**config.mk**
```make
export PLATFORM = asap7
export DESIGN_NAME = bb_mem_arbiter
export DESIGN_NICKNAME = d
export VERILOG_FILES = /design/src/rtl/bb_mem_arbiter_pkg.sv /design/src/rtl/bb_rr_arbiter.sv /design/src/rtl/bb_mem_arbiter.sv
export SDC_FILE = /design/constraint.sdc
export NUM_CORES = 1
export LEC_CHECK = 0
export BUFFER_PORTS_ARGS = -buffer_cell BUFx2_ASAP7_75t_R
export CAP_MARGIN = 20
export CELL_PAD_IN_SITES_DETAIL_PLACEMENT = 0
export CELL_PAD_IN_SITES_GLOBAL_PLACEMENT = 1
export CORE_MARGIN = 1.2
export CORE_UTILIZATION = 39
export CORNER = TC
export DETAILED_ROUTE_END_ITERATION = 6
export PLACE_DENSITY = 0.94
export SYNTH_ARGS = -nofsm -noshare
export SYNTH_HDL_FRONTEND = slang
export SYNTH_HIERARCHICAL = 1
export SYNTH_MINIMUM_KEEP_SIZE = 0
export SYNTH_SLANG_ARGS = --single-unit
```
**constraint.sdc**
```tcl
# times in ps, capacitances in fF
create_clock -name clk -period 720 [get_ports clk]
set_input_delay 36 -clock clk [delete_from_list [all_inputs] [get_ports clk]]
set_output_delay 36 -clock clk [all_outputs]
set_load 1 [all_outputs]
```
**src/rtl/bb_mem_arbiter_pkg.sv**
```systemverilog
// bb_mem_arbiter_pkg: action codes, FSM state encoding and default widths shared by the memory arbiter files
package bb_mem_arbiter_pkg;
  localparam int DEF_NUM_CH = 2;
  localparam int DEF_DW = 32;
  localparam int DEF_AW = 32;
  localparam int DEF_RD_LAT = 1;
  localparam int CNT_W = 4;
  typedef enum logic [1:0] {
    MEM_IDLE  = 2'b00,
    MEM_READ  = 2'b01,
    MEM_WRITE = 2'b10,
    MEM_RSVD  = 2'b11
  } mem_action_e;
  typedef enum logic [2:0] {
    IDLE = 3'd0,
    WR   = 3'd1,
    RD   = 3'd2,
    WAIT = 3'd3,
    RESP = 3'd4
  } state_e;
endpackage

```
**src/rtl/bb_rr_arbiter.sv**
```systemverilog
// bb_rr_arbiter: combinational round-robin pick; req vector + last grant in, one-hot gnt / binary idx / any out
module bb_rr_arbiter #(
  parameter int NUM_CH = 2,
  localparam int IW = NUM_CH > 1 ? $clog2(NUM_CH) : 1
) (
  input  logic [NUM_CH-1:0] req,
  input  logic [IW-1:0]     last,
  output logic [NUM_CH-1:0] gnt,
  output logic [IW-1:0]     idx,
  output logic              any
);
  logic [NUM_CH-1:0] rot;
  always_comb begin
    rot = NUM_CH'({req, req} >> (int'(last) + 1));
    idx = '0;
    any = 1'b0;
    for (int i = NUM_CH - 1; i >= 0; i--) begin
      if (rot[i]) begin
        idx = IW'((int'(last) + 1 + i) % NUM_CH);
        any = 1'b1;
      end
    end
    gnt = any ? NUM_CH'(1) << idx : '0;
  end
endmodule

```
**src/rtl/bb_mem_arbiter.sv**
```systemverilog
// bb_mem_arbiter: serialises NUM_CH i_action/i_addr/i_data requesters onto one mem_r_*/mem_w_* port, replying via o_ready/o_rsp_valid/o_rsp_data
module bb_mem_arbiter
  import bb_mem_arbiter_pkg::*;
#(
  parameter int NUM_CH = DEF_NUM_CH,
  parameter int DW = DEF_DW,
  parameter int AW = DEF_AW,
  parameter int RD_LAT = DEF_RD_LAT
) (
  input  logic                 clk,
  input  logic                 rst,
  input  logic [2*NUM_CH-1:0]  i_action,
  input  logic [AW*NUM_CH-1:0] i_addr,
  input  logic [DW*NUM_CH-1:0] i_data,
  output logic [NUM_CH-1:0]    o_ready,
  output logic [NUM_CH-1:0]    o_rsp_valid,
  output logic [DW-1:0]        o_rsp_data,
  output logic                 mem_r_en,
  output logic [AW-1:0]        mem_r_addr,
  input  logic [DW-1:0]        mem_r_data,
  output logic                 mem_w_en,
  output logic [AW-1:0]        mem_w_addr,
  output logic [DW-1:0]        mem_w_data
);
  localparam int IW = NUM_CH > 1 ? $clog2(NUM_CH) : 1;
  state_e state_q, state_d;
  logic [IW-1:0] last_q, last_d, gidx;
  logic [CNT_W-1:0] cnt_q, cnt_d;
  logic [AW-1:0] r_addr_q, r_addr_d, w_addr_q, w_addr_d;
  logic [DW-1:0] w_data_q, w_data_d, rsp_q, rsp_d;
  logic [NUM_CH-1:0] req, gnt;
  logic any;
  logic [1:0] sel_act;
  logic [AW-1:0] sel_addr;
  logic [DW-1:0] sel_data;
  always_comb begin
    req = '0;
    for (int k = 0; k < NUM_CH; k++) req[k] = i_action[2*k+:2] == MEM_READ || i_action[2*k+:2] == MEM_WRITE;
  end
  bb_rr_arbiter #(.NUM_CH(NUM_CH)) u_rr (
    .req (req),
    .last(last_q),
    .gnt (gnt),
    .idx (gidx),
    .any (any)
  );
  always_comb begin
    sel_act = '0;
    sel_addr = '0;
    sel_data = '0;
    for (int k = 0; k < NUM_CH; k++) begin
      if (gnt[k]) begin
        sel_act = i_action[2*k+:2];
        sel_addr = i_addr[AW*k+:AW];
        sel_data = i_data[DW*k+:DW];
      end
    end
  end
  always_comb begin
    state_d = state_q;
    last_d = last_q;
    cnt_d = cnt_q;
    r_addr_d = r_addr_q;
    w_addr_d = w_addr_q;
    w_data_d = w_data_q;
    rsp_d = rsp_q;
    case (state_q)
      IDLE: begin
        if (any) begin
          last_d = gidx;
          state_d = sel_act == MEM_WRITE ? WR : RD;
          w_addr_d = sel_act == MEM_WRITE ? sel_addr : w_addr_q;
          w_data_d = sel_act == MEM_WRITE ? sel_data : w_data_q;
          r_addr_d = sel_act == MEM_WRITE ? r_addr_q : sel_addr;
        end
      end
      WR: state_d = IDLE;
      RD: begin
        cnt_d = CNT_W'(RD_LAT - 1);
        state_d = WAIT;
      end
      WAIT: begin
        cnt_d = cnt_q - 1'b1;
        rsp_d = cnt_q == '0 ? mem_r_data : rsp_q;
        state_d = cnt_q == '0 ? RESP : WAIT;
      end
      RESP: state_d = IDLE;
      default: state_d = IDLE;
    endcase
  end
  always_ff @(posedge clk or posedge rst) begin
    if (rst) begin
      state_q <= IDLE;
      last_q <= IW'(NUM_CH - 1);
      cnt_q <= '0;
      r_addr_q <= '0;
      w_addr_q <= '0;
      w_data_q <= '0;
      rsp_q <= '0;
    end else begin
      state_q <= state_d;
      last_q <= last_d;
      cnt_q <= cnt_d;
      r_addr_q <= r_addr_d;
      w_addr_q <= w_addr_d;
      w_data_q <= w_data_d;
      rsp_q <= rsp_d;
    end
  end
  assign o_ready = state_q == IDLE && !rst ? gnt : '0;
  assign o_rsp_valid = state_q == RESP ? NUM_CH'(1) << last_q : '0;
  assign o_rsp_data = rsp_q;
  assign mem_r_en = state_q == RD;
  assign mem_r_addr = r_addr_q;
  assign mem_w_en = state_q == WR;
  assign mem_w_addr = w_addr_q;
  assign mem_w_data = w_data_q;
endmodule
```
==> flow_metrics.tcl, run 1 <==
set metrics [dict create \
    wl_m4_um 403 \
    core.rowCount 58 \
    grt_pass1_vias 8186 \
    die-area_um2 339 \
    clk_pin_slew_ps 16 \
    slowest_delay_ps 61 \
    drt-m2-wl_um 974 \
    dr.pass1.iters 2 \
    required_ps 783 \
    slew_headroom_pct 10.8 \
    yosysSeqAreaShare_pct 51.5 \
    status "finished, final reports clean" \
    cp_max_fo 66 \
    setup_tns_ps 0 \
    drive_above_1_share_pct 54.2 \
    ys_warn_count 33 \
    peakVddDrop_mv 3.20 \
    yosys_register_bits 136 \
    cp-end-kind "register" \
    drv_slew 0 \
    hp-class "input port to asynchronous set/reset pin" \
    io_pins 300 \
    cts-buffers-inserted 17 \
    pre_cts_slack_ps 270 \
    critPathBufInv 4 \
    core_um2 249 \
    dp.cells 1194 \
    worst_pin_slew_ps 285 \
    antenna_left 0 \
    cap_violations 0 \
    setup_slack_ps 270 \
    crit_path_start_kind "register" \
    p_per_area_nw_per_um2 8970 \
    grt_usage_pct 9.28 \
    netlist_area_um2 100 \
    stdcell_count 1420 \
    synth_most_common_cell "INVx1" \
    synth_top_area_share_pct 51.5 \
    gp_congestion 0.529 \
    synth_cell_types 25 \
    routed_wl_mm 2.64 \
    cts_buffer_depth 2 \
    vias_per_cell 6.06 \
    diodes 0 \
    routed.top_layer "M5" \
    grt_pass1_wl_mm 4.15 \
    r2r_start "last_q" \
    crit_path_top_delay_cell "BUFx3" \
    cp_cell_sequence "INVx1 > AOI21x1 > BUFx3 > INVx1 > AND4x1 > OAI21x1 > BUFx3 > NAND2x1 > OA21x2" \
    routedWlPerCell_um 1.86 \
    avgSynthCellArea_um2 0.146 \
    dr_total_vias 8605 \
    synth_ff_type "DFFASRHQNx1" \
    nNetsFinal 1457 \
    async_flop_share_pct 100 \
    grt_overflow 0 \
    syn_inst 685 \
    synthTopCellsByArea "DFFASRHQNx1 (52%), OA21x2 (14%), AO22x1 (8.4%)" \
    worst_ep_arrival_time_ps 513 \
    htreeDepth 4 \
    drcViolationCount 0 \
    finClkSkew_ps 4.77 \
    r2r_setup_slack_ps 270 \
    r2r_end "mem_w_data[21]" \
    die_h_um 18.4 \
    worstSkewPairLatency_ps 83 \
    rsz0062_at_grt "no" \
    syn2layout_area_growth_pct 46.1 \
    cts.sinks 136 \
    cts_tree "built" \
    drt_iter0_drc 139 \
    hold_viol_final 0 \
    cp_top_family "buffers and inverters" \
    grt_max_degree 80 \
    wl_m3_mm 1.16 \
    crit_type "register to register" \
    timing.final.crit_share_pct 62.5 \
    leakage_nw 102 \
    initial_core_util_pct 40.1 \
    clockRootBuffer "BUFx4" \
    dp_hpwl_mm 1.84 \
    die_w_um 18.4 \
    yosysTopAreaCell "DFFASRHQNx1" \
    min_period_ps 450 \
    synth_top_cells_by_count "INVx1 (138), DFFASRHQNx1 (136), OA21x2 (133), NAND2x1 (66), AO22x1 (64)" \
    setup_viol 0 \
    worstRegToRegCells 9 \
    port_buffers 299 \
    max_freq_mhz 2220 \
]
[sequential cells by signal (all words and copies together), names as in the netlist]
name	count
o_rsp_data	32
mem_w_data	32
mem_w_addr	32
cnt_q	4
state_q	3
last_q	1
mem_r_addr	32
[stage by stage]
stage	utilization (%)	instance area (um^2)	hold WS, ps	total power, mW
final	58.6	146	6.18	1.31
after global placement	50.7	126	55.8	1.06
after floorplan	-	106	46.7	0.902
after CTS	58.6	146	5.27	1.31
after detailed placement	50.7	126	56.2	1.06
after global routing	58.6	146	2.33	1.36
[cell families (layout without fill, tap and decap cells)]
group           count (synthesis)  in the layout  share of synthesized area, %
simple gates                  122            122                          10.9
compound gates                240            240                          25.9
xor+xnor                        2              2                         0.321
other cells                     1            136                        0.0437
flops                         136            136                          51.5
buf+inv                       184            668                          11.3
[layer usage]
metal  global-route usage [%]  up-vias
M3                       16.6      652
M4                       5.56      136
M6                          0        0
M5                       2.76        0
M2                       21.3     4538
M7                          0        -
M1                          -     3279
[report_power, final]
part           total, mW  switching (mW)  internal [mW]
clock network      0.217           0.103          0.113
registers          0.459          0.0625          0.397
logic              0.634           0.276          0.358
[worst register-to-register path: stages (launching register included)]
cell and delay [ps]:
DFFASRHQNx1 61, INVx1 25, AOI21x1 29, BUFx3 46
INVx1 28, AND4x1 48, OAI21x1 16, BUFx3 61
NAND2x1 87, OA21x2 28
[worst max path at each step]
| stage | startpoint | end | depth (start not counted) |
|---|---|---|---|
| floorplan | rst | o_ready[0] | 2 |
| global placement | i_action[2] | mem_w_data[22] | 10 |
| detailed placement | i_action[2] | mem_w_data[22] | 10 |
| CTS | last_q | mem_w_data[27] | 9 |
| global route | last_q | mem_w_data[27] | 9 |
| finish | last_q | mem_w_data[21] | 9 |
[placed cells by master, fill, tap and decap left out, types with 2 or more instances in the layout]
master        count
XOR2x2            2
AO22x1           64
AND2x2            4
AOI21x1           2
DFFASRHQNx1     136
INVx4             2
OA21x2          133
INVx5             5
INVx6             2
NAND2x1          66
AO21x1           38
BUFx3             3
AND4x1            3
BUFx2           493
CKINVDCx5p33      2
INVx1           137
TIEHIx1         136
OAI21x1           3
INVx3             3
NOR2x1            3
BUFx10           16
AND3x1            9
OR2x2            32
[repair_timing]
item,CTS,global route
setup endpoints to repair,0,0
setup buffers,0,0
hold endpoints to repair,152,0
hold buffers,194,0
gates resized for setup,0,0
[layout make-up]
type                            instances  area, um^2
Fill cell                            1287         103
Sequential cell                       136        51.6
Multi-Input combinational cell        364        37.1
Timing Repair Buffer                  497        36.3
Inverter                              139        6.14
Tie cell                              136        5.95
Clock buffer                           18        3.54
Tap cell                              116        3.38
Clock inverter                         14        2.04
No activity file was read; power rests on OpenSTA's default activity.
==> run 2: changes to the inputs <==
- clock period: 720 -> 450 ps (I/O delays scaled with it)
==> flow_metrics.tcl, run 2 (synthesized netlist as in run 1, its figures left out) <==
set metrics [dict create \
    status "finished, final reports clean" \
    final_cell_mix "BUFx2 (652), INVx1 (137), DFFASRHQNx1 (136), TIEHIx1 (136), OA21x2 (133)" \
    grt_overflow 0 \
    setup_viol 0 \
    grt_pass1_vias 8700 \
    post-route-util_pct 63.5 \
    clk_pin_slew_ps 16 \
    drive_above_1_share_pct 59.3 \
    peakVddDrop_mv 5.86 \
    gp_congestion 0.531 \
    ctsHoldBuffers 250 \
    cp-end-kind "register" \
    dp_hpwl_mm 1.86 \
    wl_m4_um 400 \
    p_per_area_nw_per_um2 14300 \
    routed_wl_mm 2.91 \
    worstSetupEndpoint "mem_w_addr[2]" \
    pre_cts_slack_ps 122 \
    drt-m2-wl_um 992 \
    grt_usage_pct 9.71 \
    wl_m3_mm 1.38 \
    worst_pin_slew_ps 202 \
    dr.pass1.iters 4 \
    cts_resized 0 \
    drv_slew 0 \
    timing.final.crit_share_pct 83.0 \
    io_pins 300 \
    slew_headroom_pct 37.0 \
    finClkSkew_ps 4.84 \
    diodes 0 \
    cp_max_fo 80 \
    cts_setup_buffers 0 \
    antenna_left 0 \
    htreeDepth 4 \
    r2r_end "mem_w_addr[2]" \
    layout_commonest_cell "BUFx2" \
    placed_cell_area_um2 127 \
    grt_pass1_wl_mm 4.31 \
    hold_viol_final 0 \
    worst_hold_slack_ps 5.94 \
    max_freq_mhz 2680 \
    worst_ep_arrival_time_ps 438 \
    leakage_nw 114 \
    required_ps 514 \
    setup_tns_ps 0 \
    multiInputGateArea_um2 37.1 \
    core.rowCount 58 \
    port_buffers 299 \
    cts.sinks 136 \
    die-area_um2 339 \
    grt_max_degree 81 \
    syn2layout_area_growth_pct 58.4 \
    routedWlPerCell_um 1.84 \
    design_area_um2 158 \
    hp-class "input port to register" \
    r2r_setup_slack_ps 76 \
    dr_total_vias 9368 \
    rsz0062_at_grt "no" \
    initial_core_util_pct 40.1 \
    drt_iter0_drc 202 \
    cts_tree "built" \
    cts_buffer_depth 2 \
    die_h_um 18.4 \
    vias_per_cell 5.92 \
    setup_slack_ps 76.4 \
    worstSkewPairLatency_ps 83 \
    drcViolationCount 0 \
    worstRegToRegCells 9 \
    clockRootBuffer "BUFx4" \
    crit_path_start_kind "register" \
    die_w_um 18.4 \
    seq_area_um2 51.6 \
    startpoint "last_q" \
    cts-buffers-inserted 17 \
    core_um2 249 \
    nNetsFinal 1620 \
    min_period_ps 374 \
    cap_violations 0 \
    fill_cells 1200 \
    r2r_start "last_q" \
    crit_type "register to register" \
]
[run 2: cell types whose count changed in the layout (fill, tap and decap cells not counted)]
cell and delta:
BUFx2 +159, INVx6 -2, INVx5 -2, BUFx3 +4
INVx3 +2, CKINVDCx6p67 +2
[run 2: cell type report]
class | instances | share of cell area (%)
clock inverters | 14 | 1.55
well taps | 116 | 2.13
clock buffers | 18 | 2.24
tie cells | 136 | 3.75
repair buffers | 660 | 30.5
inverters | 139 | 3.87
flip-flops and latches | 136 | 32.5
multi-input cells | 364 | 23.4
[run 2: how the worst min path moves through the flow]
| stage | start | end | slack [ps] | cells after the start |
|---|---|---|---|---|
| final | i_addr[63] | mem_r_addr[31] | 6 | 4 |
| after CTS | i_addr[7] | mem_w_addr[7] | -20 | 3 |
| after global routing | i_addr[63] | mem_r_addr[31] | 1 | 4 |
| after detailed placement | mem_r_data[1] | o_rsp_data[1] | 50 | 2 |
| after global placement | mem_r_data[30] | o_rsp_data[30] | 50 | 2 |
| after floorplan | mem_r_data[0] | o_rsp_data[0] | 33 | 1 |
[run 2: worst max-delay path: stages (launching register included)]
cell	delay, ps
DFFASRHQNx1	60
INVx1	24
AOI21x1	20
INVx1	15
AND4x1	45
OAI21x1	18
BUFx6f	38
NAND2x1	36
OA21x2	27
BUFx2	19
[run 2: metrics by stage]
stage          std cells  power (mW)
2_1_floorplan        820        1.44
3_3_place_gp        1198        1.69
3_5_place_dp        1198        1.70
4_1_cts             1480        2.20
5_1_grt             1583        2.35
6_report            1583        2.27
[run 2: per-layer routing]
| layer | up-vias | GRT usage (%) | share of wire [%] |
|---|---|---|---|
| M4 | 141 | 5.22 | 14 |
| M5 | 2 | 3.21 | 4.8 |
| M1 | 3605 | - | - |
| M6 | 0 | 0 | 0 |
| M2 | 4941 | 20.9 | 34 |
| M7 | - | 0 | 0 |
| M3 | 679 | 18.7 | 47 |
[run 2: report_power, final]
part | internal (mW) | switching, mW
Combinational | 0.696 | 0.488
Clock | 0.181 | 0.166
Sequential | 0.635 | 0.100
Total | 1.51 | 0.753
==> run 3: changes to the inputs <==
- clock period: 450 -> 360 ps (I/O delays scaled with it)
==> flow_metrics.tcl, run 3 (synthesized netlist as in run 1, its figures left out) <==
set metrics [dict create \
    routed_wl_mm 2.93 \
    grt_usage_pct 9.57 \
    p_sw_uw 946 \
    layout_commonest_cell "BUFx2" \
    crit_type "register to register" \
    peakVddDrop_mv 8.40 \
    wl_m4_um 435 \
    drt_iter0_drc 210 \
    failed_checks "slew limit, setup timing" \
    placed_cell_area_um2 127 \
    hold_viol_final 0 \
    timing.final.crit_share_pct 127 \
    min_period_ps 457 \
    worstSkewPairLatency_ps 83 \
    die_h_um 18.4 \
    core.rowCount 58 \
    die_w_um 18.4 \
    initial_core_util_pct 40.1 \
    netSwitchingFraction_pct 33.1 \
    fill_cells 1223 \
    drt-m2-wl_um 974 \
    p_int_mw 1.91 \
    grt_pass1_vias 8465 \
    required_ps 424 \
    cts.sinks 136 \
    gp_congestion 0.544 \
    setup_slack_ps -97.4 \
    max_freq_mhz 2190 \
    nNetsFinal 1626 \
    cp-end-kind "register" \
    cp_max_fo 128 \
    worst_pin_slew_ps 367 \
    slew_headroom_pct -14.8 \
    io_pins 300 \
    status "complete, but fails checks" \
    leakage_nw 117 \
    port_buffers 299 \
    dp_hpwl_mm 1.84 \
    clockRootBuffer "BUFx4" \
    htreeDepth 4 \
    cts-buffers-inserted 17 \
    diodes 0 \
    clkPwrFrac_pct 15.6 \
    grt_overflow 0 \
    grt_pass1_wl_mm 4.23 \
    power.share.sequential_pct 32.0 \
    cts_tree "built" \
    cts_buffer_depth 2 \
    drcViolationCount 0 \
    worst_ep_arrival_time_ps 521 \
    drive_above_1_share_pct 59.6 \
    design_area_um2 159 \
    cap_violations 0 \
    grt_max_degree 129 \
    finClkSkew_ps 4.63 \
    drv_slew 49 \
    routedWlPerCell_um 1.85 \
    busiest_layer "M2" \
    p_total_mw 2.86 \
    r2r_setup_slack_ps -97 \
    die-area_um2 339 \
    dr_total_vias 9417 \
    pre_cts_slack_ps 45.2 \
    use_m4_pct 5.37 \
    vias_per_cell 5.93 \
    wl_m3_mm 1.41 \
    m2_usage_pct 20.8 \
    p_per_area_nw_per_um2 17900 \
    antenna_left 0 \
    crit_path_start_kind "register" \
    syn2layout_area_growth_pct 59.4 \
    setup_viol 49 \
    grt.m3_usage_pct 18.3 \
    hp-class "input port to asynchronous set/reset pin" \
    core_um2 249 \
    final_cell_mix "BUFx2 (656), INVx1 (137), DFFASRHQNx1 (136), TIEHIx1 (136), OA21x2 (133)" \
    dr.pass1.iters 3 \
    comb_power_share_pct 52.4 \
    clk_pin_slew_ps 16 \
]
[run 3: cell types whose count changed in the layout (fill, tap and decap cells not counted), sizes merged]
cell     change
BUF          +7
CKINVDC      -1
[run 3: path summary, 6_finish.rpt]
kind                               start        endpoint  cells past startpoint
max                               last_q  mem_w_addr[12]                      9
min                                  rst          last_q                      6
max reg2reg                       last_q  mem_w_addr[12]                      9
min reg2reg                     cnt_q[3]        cnt_q[3]                      1
max in group asynchronous            rst  mem_r_addr[12]                      7
min in group clk           mem_r_data[9]   o_rsp_data[9]                      5
[run 3: power by group through the flow]
stage               sequential (mW)  clock (mW)  combinational (mW)
finish                        0.916       0.445                1.50
global route                  0.929       0.465                1.57
CTS                           0.915       0.451                1.40
detailed placement            0.923           0                1.21
global placement              0.922           0                1.20
floorplan                     0.907           0               0.894
[run 3: repair_timing]
item	CTS	global route
gates resized for setup	0	2
setup buffers	0	0
hold buffers	249	108
endpoints found under the setup margin	0	25
endpoints found under the hold margin	171	47
[run 3: final cells by class]
cell class | instances | area, um^2 | share of cell area [%]
flip-flops and latches | 136 | 51.6 | 32.3
repair buffers | 666 | 49.2 | 30.9
multi-input cells | 364 | 37.3 | 23.4
inverters | 139 | 6.14 | 3.85
tie cells | 136 | 5.95 | 3.73
clock buffers | 19 | 3.78 | 2.37
well taps | 116 | 3.38 | 2.12
clock inverters | 13 | 2.16 | 1.35
[run 3: critical path, cell delays in order, from the launching register on]
cell         delay, ps
DFFASRHQNx1         61
INVx1               24
AOI21x1             20
INVx1               15
AND4x1              44
OAI21x1             19
BUFx24              36
NAND2x1             52
OA21x2              30
BUFx2               20
[run 3: through the flow]
stage	TNS (ps)	hold WS [ps]	util, %	cells
floorplan	0	28.7	-	820
global placement	0	45.2	51.1	1200
detailed placement	0	45.2	51.1	1200
CTS	0	-24.8	60.7	1481
global route	-37.4	1.41	63.9	1589
finish	-2964	6.00	63.9	1589
[run 3: per-layer routing]
metal,vias up,part of all wire [%]
M1,3617,-
M2,4933,33
M3,729,48
M4,138,15
M5,0,4.1
M6,0,0
M7,-,0
